<file path="config.mk">
export PLATFORM = ihp-sg13g2
export DESIGN_NAME = instr_fetch
export DESIGN_NICKNAME = d
export VERILOG_FILES = /design/src/rtl/instr_fetch.sv
export SDC_FILE = /design/constraint.sdc
export NUM_CORES = 1
export LEC_CHECK = 0
export ABC_AREA = 1
export BUFFER_PORTS_ARGS = -buffer_cell sg13g2_buf_4
export CAP_MARGIN = 20
export CORE_MARGIN = 25
export CORE_UTILIZATION = 24
export CTS_CLUSTER_SIZE = 6
export DETAILED_ROUTE_END_ITERATION = 16
export GPL_ROUTABILITY_DRIVEN = 0
export PLACE_DENSITY_LB_ADDON = 0.3
export SKIP_CTS_REPAIR_TIMING = 1
export SYNTH_ARGS = -nofsm -noshare
export SYNTH_HDL_FRONTEND = slang
export SYNTH_SLANG_ARGS = --single-unit
</file>
<file path="constraint.sdc">
create_clock -name clk -period 1.7 [get_ports clk]
set_input_delay 0.34 -clock clk [delete_from_list [all_inputs] [get_ports clk]]
set_output_delay 0.34 -clock clk [all_outputs]
set_load 0.02 [all_outputs]
</file>
<file path="src/rtl/instr_fetch.sv">
// Instruction fetch unit: IDLE/FETCH/STALL sequencer feeding a 2-entry {instr, pc} FIFO.
// Define FETCH_BRANCH_EN to enable taken-branch decode and the pc_control/jump_offset pulse.
module instr_fetch #(
    parameter logic [7:0] RESET_PC = 8'h00
) (
    input  logic       clk,
    input  logic       rst,
    input  logic       en,
    output logic       mem_req,
    output logic [7:0] mem_addr,
    input  logic       mem_ack,
    input  logic [7:0] mem_rdata,
    output logic       out_valid,
    output logic [7:0] out_instr,
    output logic [7:0] out_pc,
    input  logic       out_ready,
    output logic       pc_control,
    output logic [7:0] jump_offset
);

    typedef enum logic [1:0] {IDLE, FETCH, STALL} state_t;

    typedef struct packed {
        logic [7:0] instr;
        logic [7:0] pc;
    } entry_t;

    state_t           state;
    logic [7:0]       pc;
    entry_t [1:0]     q;
    logic             rd_ptr;
    logic             wr_ptr;
    logic [1:0]       count;
    logic [1:0]       cnt_nxt;
    logic             push;
    logic             pop;
    logic [7:0]       pc_step;

    // An ack only counts while a request is outstanding.
    assign push = (state == FETCH) && mem_ack;
    assign pop  = out_ready && (count != 2'd0);

    always_comb begin
        cnt_nxt = count + {1'b0, push} - {1'b0, pop};
    end

`ifdef FETCH_BRANCH_EN
    logic       is_br;
    logic [7:0] br_off;

    assign is_br   = (mem_rdata[7:6] == 2'b11);
    assign br_off  = {{2{mem_rdata[5]}}, mem_rdata[5:0]};
    assign pc_step = 8'd1 + (is_br ? br_off : 8'd0);

    // One-cycle pulse trailing the ack of a taken branch.
    always_ff @(posedge clk or posedge rst) begin
        if (rst) begin
            pc_control  <= 1'b0;
            jump_offset <= 8'h00;
        end else if (push && is_br) begin
            pc_control  <= 1'b1;
            jump_offset <= br_off;
        end else begin
            pc_control  <= 1'b0;
            jump_offset <= 8'h00;
        end
    end
`else
    assign pc_step     = 8'd1;
    assign pc_control  = 1'b0;
    assign jump_offset = 8'h00;
`endif

    always_ff @(posedge clk or posedge rst) begin
        if (rst) begin
            state   <= IDLE;
            pc      <= RESET_PC;
            mem_req <= 1'b0;
        end else begin
            case (state)
                IDLE: begin
                    if (en && count != 2'd2) begin
                        state   <= FETCH;
                        mem_req <= 1'b1;
                    end
                end
                FETCH: begin
                    // Request is held until acked, even if en drops.
                    if (mem_ack) begin
                        pc <= pc + pc_step;
                        if (cnt_nxt == 2'd2) begin
                            state   <= STALL;
                            mem_req <= 1'b0;
                        end else if (!en) begin
                            state   <= IDLE;
                            mem_req <= 1'b0;
                        end
                    end
                end
                STALL: begin
                    if (!en) begin
                        state <= IDLE;
                    end else if (count != 2'd2) begin
                        state   <= FETCH;
                        mem_req <= 1'b1;
                    end
                end
                default: begin
                    state   <= IDLE;
                    mem_req <= 1'b0;
                end
            endcase
        end
    end

    assign mem_addr = pc;

    always_ff @(posedge clk or posedge rst) begin
        if (rst) begin
            q      <= '0;
            rd_ptr <= 1'b0;
            wr_ptr <= 1'b0;
            count  <= 2'd0;
        end else begin
            if (push) begin
                q[wr_ptr] <= '{instr: mem_rdata, pc: pc};
                wr_ptr    <= ~wr_ptr;
            end
            if (pop) rd_ptr <= ~rd_ptr;
            count <= cnt_nxt;
        end
    end

    assign out_valid = (count != 2'd0);
    assign out_instr = q[rd_ptr].instr;
    assign out_pc    = q[rd_ptr].pc;

endmodule

</file>
==> results of run 1 <==
-- cells in the final DEF, fill, tap and decap left out --
master    netlist  routed
nand3_1         6       6
nor2_1          5       5
dfrbpq_1       47      47
a21oi_1         4       4
nor3_2          2       2
inv_1          25      26
nand2_2        10      10
buf_2           0       4
and2_1          1       1
xor2_1          1       1
xnor2_1         8       8
nor2_2          1       1
inv_2           1       1
tielo           1       9
buf_4           0      47
nor2b_1         1       1
nor2b_2         1       1
o21ai_1        35      35
nand2_1        42      42
nand2b_1        1       1
inv_4           1       1
mux2_1         16      16
buf_1          18      16
-- flip-flops by register name (all words and copies together) (netlist names) --
register	count
count	2
mem_addr	8
mem_req	1
q	32
rd_ptr	1
state	2
wr_ptr	1
-- worst max-delay path by stage --
stage	start	endpoint	slack [ns]
6_report	rd_ptr	out_pc[1]	0.31
5_1_grt	rd_ptr	out_instr[0]	0.20
4_1_cts	rd_ptr	out_pc[1]	0.27
3_5_place_dp	mem_ack	mem_addr[7]	0.21
3_3_place_gp	mem_ack	mem_addr[7]	0.25
2_1_floorplan	rst	count[0]	0.33
-- kinds of logic after synthesis --
kind of cell | count (synthesis) | synth area share, %
AO/OA/AOI/OAI | 39 | 8.94
XOR/XNOR | 9 | 3.30
buffers and inverters | 45 | 7.20
flip-flops | 47 | 58.2
multiplexers | 16 | 7.34
other | 1 | 0.183
AND/OR/NAND/NOR | 70 | 14.9
-- layer usage --
metal,wire length [um],part of all wire [%]
Metal5,0,0
Metal4,0,0
Metal2,3880,53
Metal3,3480,47
-- report_power, final --
group / internal (mW) / switching (mW)
sequential: 2.20 / 0.216
clock: 0.196 / 0.237
combinational: 0.774 / 0.810
total: 3.17 / 1.26
-- cell type report --
type / count / area, um^2
clock buffer: 9 / 131
clock inverter: 1 / 5.44
fill: 1082 / 11200
inverter: 27 / 154
multi-input combinational: 134 / 1360
sequential: 47 / 2300
tie: 9 / 65.3
timing repair buffer: 58 / 704
-- critical path: stages, from the launching register on --
cell	delay, ns
dfrbpq_1	0.30
buf_2	0.21
mux2_1	0.20
buf_4	0.09
==> results.cfg, run 1 <==
[worst_setup_path]
rrSetupSlack_ns = 0.38
cp-end-kind = output port
timing.rr.end = mem_addr[7]
cp_max_fo = 7
arrival_ns = 1.05
crit_type = reg -> out
start_kind = flop
crit_required_ns = 1.36
r2r-start = state[0]
rr_worst_depth = 8

[place]
dp.cells = 275
dpl_worst_slack_ns = 0.210
numPortBuffers = 38
hpwl_um = 5780
postPlaceCellArea_um2 = 4590

[die]
die_area_um2 = 31800
ios = 48
fp-row-count = 33
die_h_um = 178
start_util_pct = 24.8
fp.coreArea_um2 = 15900
nWellTaps = 0
die_w_um = 178

[cells_and_area]
diodes = 0
layout.nets = 299
layoutNonFillerInstCount = 285
drive_above_1_share_pct = 23.5
stdcell_area_um2 = 4720
areaGrowthSynthToFinish_pct = 19.4
fin_util_pct = 29.7

[clock_network]
cts_tree = built
clk_path_buf_depth = 2
clk_pin_slew_ns = 0.04
cts_root_buf = buf_4
clk_latency_ns = 0.23
cts_sinks = 47
htreeDepth = 3
cts_buffers = 9

[sta]
timing.setup.tns_ns = 0
worst_pin_slew_ns = 0.270
min_period_over_period_pct = 81.5
finalHoldViolCount = 0
setup_viol = 0
post-route-min-period_ns = 1.39
grt_setup_unrepaired = no
skew_ns = 0.00393
drv_fanout = 0
setup_ws_ns = 0.314
holdWs_ns = 0.292
relSlewSlack_pct = 89.2
max_freq_mhz = 721
slew_violations = 0

[global_routing]
first_global_vias = 1769
top_usage_layer = Metal2
gr-total-overflow = 0
grt_antenna_before_repair = 0
track_usage_pct = 3.34
grtUsagemetal4_pct = 0
use_metal3_pct = 5.75
grt_first_pass_wirelength_um = 11600
use_metal2_pct = 7.80
grt_max_degree = 9

[logic_synthesis]
yosys-top-cells-area = dfrbpq_1 (58%), o21ai_1 (8.0%), nand2_1 (7.7%), mux2_1 (7.3%), inv_1 (3.4%)
syn_avg_cell_area_um2 = 17.4
synth_top_area_cell = dfrbpq_1
synth.distinct_cells = 21
synth_common_cells = dfrbpq_1 (47), nand2_1 (42), o21ai_1 (35)
synth_ff_type = dfrbpq_1
ys_seq_elements = 47
synth_top_area_share_pct = 58.2
synthMostInstantiatedCell = dfrbpq_1
yosysWarnings = 1
ys_seq_area_share_pct = 58.2
syn_inst = 227
netlist_area_um2 = 3960

[worst_hold_path]
min-delay-start = q[25]
hold_path_depth = 2
min_path_type = reg -> reg
hold_path_end = q[25]

[run_status]
status = finished clean

[detailed_routing]
first_iter_violations = 33
drtAntennaViolNets = 0
drt-wirelength-per-cell_um = 25.8
vias = 1546
dr.pass1.iters = 2
finalWirelength_um = 7360
routed_via_density = 5.42
drc = 0

[run]
drv_cap = 0

[power_and_ir_drop]
powerDensity_nw_per_um2 = 939
power_mw = 4.44
p_leak_nw = 721
peakVddDrop_mv = 6.82
(Power assumes the default switching activity.)
==> run 2: changes to the inputs <==
- ABC_AREA: 1 -> 0
- clock period: 1.7 -> 1.3 ns (I/O delays scaled with it)
==> run 2 against run 1 <==
  * Power is 22% higher
  * Largest cell class unchanged
  * Die area is 1.5% lower
  * Clock power rose by 27%
==> results.cfg, run 2 <==
[global_routing]
track_usage_pct = 2.95
grt_first_pass_wirelength_um = 9820
first_global_vias = 1416
grt_antenna_before_repair = 0
grt_max_degree = 9
gr-total-overflow = 0

[power_and_ir_drop]
power_mw = 5.41
peakVddDrop_mv = 22.0
powerDensity_nw_per_um2 = 1170
p_leak_nw = 726

[die]
die_w_um = 177
die_area_um2 = 31300
ios = 48
fp-row-count = 33
die_h_um = 177
nWellTaps = 0
fp.coreArea_um2 = 15700
start_util_pct = 24.6

[sta]
setup_viol = 0
drv_fanout = 0
post-route-min-period_ns = 1.17
slew_violations = 0
relSlewSlack_pct = 91.4
timing.setup.tns_ns = 0
worst_pin_slew_ns = 0.217
finalHoldViolCount = 0
skew_ns = 0.00280
min_period_over_period_pct = 89.6
max_freq_mhz = 858
holdWs_ns = 0.228
grt_setup_unrepaired = no

[place]
hpwl_um = 5330
numPortBuffers = 38
postPlaceCellArea_um2 = 4480
dp.cells = 210

[worst_setup_path]
crit_type = reg -> out
arrival_ns = 0.91
cp_max_fo = 8
start_kind = flop
cpPeakStageDelay_ns = 0.21
cpMaxStageDelayCell = dfrbpq_1
crit_required_ns = 1.04
cp-end-kind = output port
path_cells = buf_2, mux2_1, buf_4

[detailed_routing]
drt-wirelength-per-cell_um = 29.9
drc = 0
first_iter_violations = 11
routed_via_density = 5.55
dr.pass1.iters = 4
vias = 1221
finalWirelength_um = 6580
drtAntennaViolNets = 0

[logic_synthesis]
syn_avg_cell_area_um2 = 24.1
synth_common_cells = mux2_1 (49), dfrbpq_1 (47), buf_1 (10)
synth_ff_type = dfrbpq_1
yosys-top-cells-area = dfrbpq_1 (59%), mux2_1 (23%), xnor2_1 (3.4%), buf_1 (1.9%), buf_8 (1.8%)
netlist_area_um2 = 3870
synth_top_area_share_pct = 59.4
synth.distinct_cells = 27
syn_inst = 161
ys_seq_area_share_pct = 59.4
synth_top_area_cell = dfrbpq_1
synthMostInstantiatedCell = mux2_1
ys_seq_elements = 47
yosysWarnings = 1

[clock_network]
cts_tree = built
clk_path_buf_depth = 2
cts_buffers = 9
cts_sinks = 47
clk_latency_ns = 0.22
cts_root_buf = buf_4
htreeDepth = 3
clk_pin_slew_ns = 0.04

[cells_and_area]
diodes = 0
drive_above_1_share_pct = 26.4
stdcell_area_um2 = 4610
largest_reg_flops = 32
layoutNonFillerInstCount = 220
layout_common_cells = mux2_1 (49), buf_4 (47), dfrbpq_1 (47)
top_register = q
areaGrowthSynthToFinish_pct = 19.1
mostFrequentLayoutCell = mux2_1
layout.nets = 234

[run]
drv_cap = 0

[worst_hold_path]
min_path_type = in -> reg

[run_status]
status = finished clean
-- run 2: cell count changes after synthesis, moves of 2 or more --
cell	delta
and3_1	+2
nand2b_1	+2
o21ai_1	-33
nand2_2	-10
mux2_1	+33
nand2_1	-34
buf_1	-8
nand3_1	-4
inv_1	-22
buf_8	+3
xor2_1	+2
-- run 2: power breakdown --
part / internal (mW) / total (mW) / switching, mW
combinational: 1.07 / 1.81 / 0.744
clock: 0.257 / 0.552 / 0.294
sequential: 2.77 / 3.04 / 0.275
-- run 2: worst max-delay path: cells and delay by family, from the launching register on --
family                 cells  cell delay (ns)
buffers and inverters      2             0.26
flip-flops                 1             0.21
multiplexers               1             0.21
-- run 2: per-stage QoR --
step           util (%)  worst slack (ns)
6_report           29.3             0.135
5_1_grt            29.3            0.0604
4_1_cts            29.3            0.0943
3_5_place_dp       28.4             0.137
3_3_place_gp       28.4             0.147
2_1_floorplan         -            0.0110
-- run 2: path summary, 6_finish.rpt --
kind                           from   endpoint  slack [ns]  cells after the start
max in group asynchronous       rst       q[5]        0.61                      4
min                              en    mem_req        0.23                      3
max reg2reg                state[0]       q[6]        0.25                      4
max                          rd_ptr  out_pc[1]        0.13                      3
min reg2reg                  wr_ptr     wr_ptr        0.31                      1
min in group asynchronous       rst       q[2]        0.41                      2
-- run 2: logic make-up (layout without fill, tap and decap cells) --
family,Yosys count,count (layout),synth area share (%)
AO/OA/AOI/OAI,7,7,1.83
XOR/XNOR,12,12,4.50
multiplexers,49,49,23.0
other,1,9,0.187
buffers and inverters,18,69,4.73
flip-flops,47,47,59.4
AND/OR/NAND/NOR,27,27,6.37
-- run 2: routing by layer --
| metal | routed length, um | vias up | track usage, % |
|---|---|---|---|
| Metal5 | 0 | - | 0 |
| Metal4 | 0 | 0 | 0 |
| Metal3 | 3340 | 0 | 5.42 |
| Metal2 | 3240 | 527 | 6.46 |
| Metal1 | - | 694 | - |
-- run 2: cell type report --
type	instances	area [um^2]
multi-input combinational	95	1380
tie	9	65.3
clock inverter	1	5.44
timing repair buffer	56	713
clock buffer	9	131
fill	1028	11100
inverter	3	16.3
sequential	47	2300
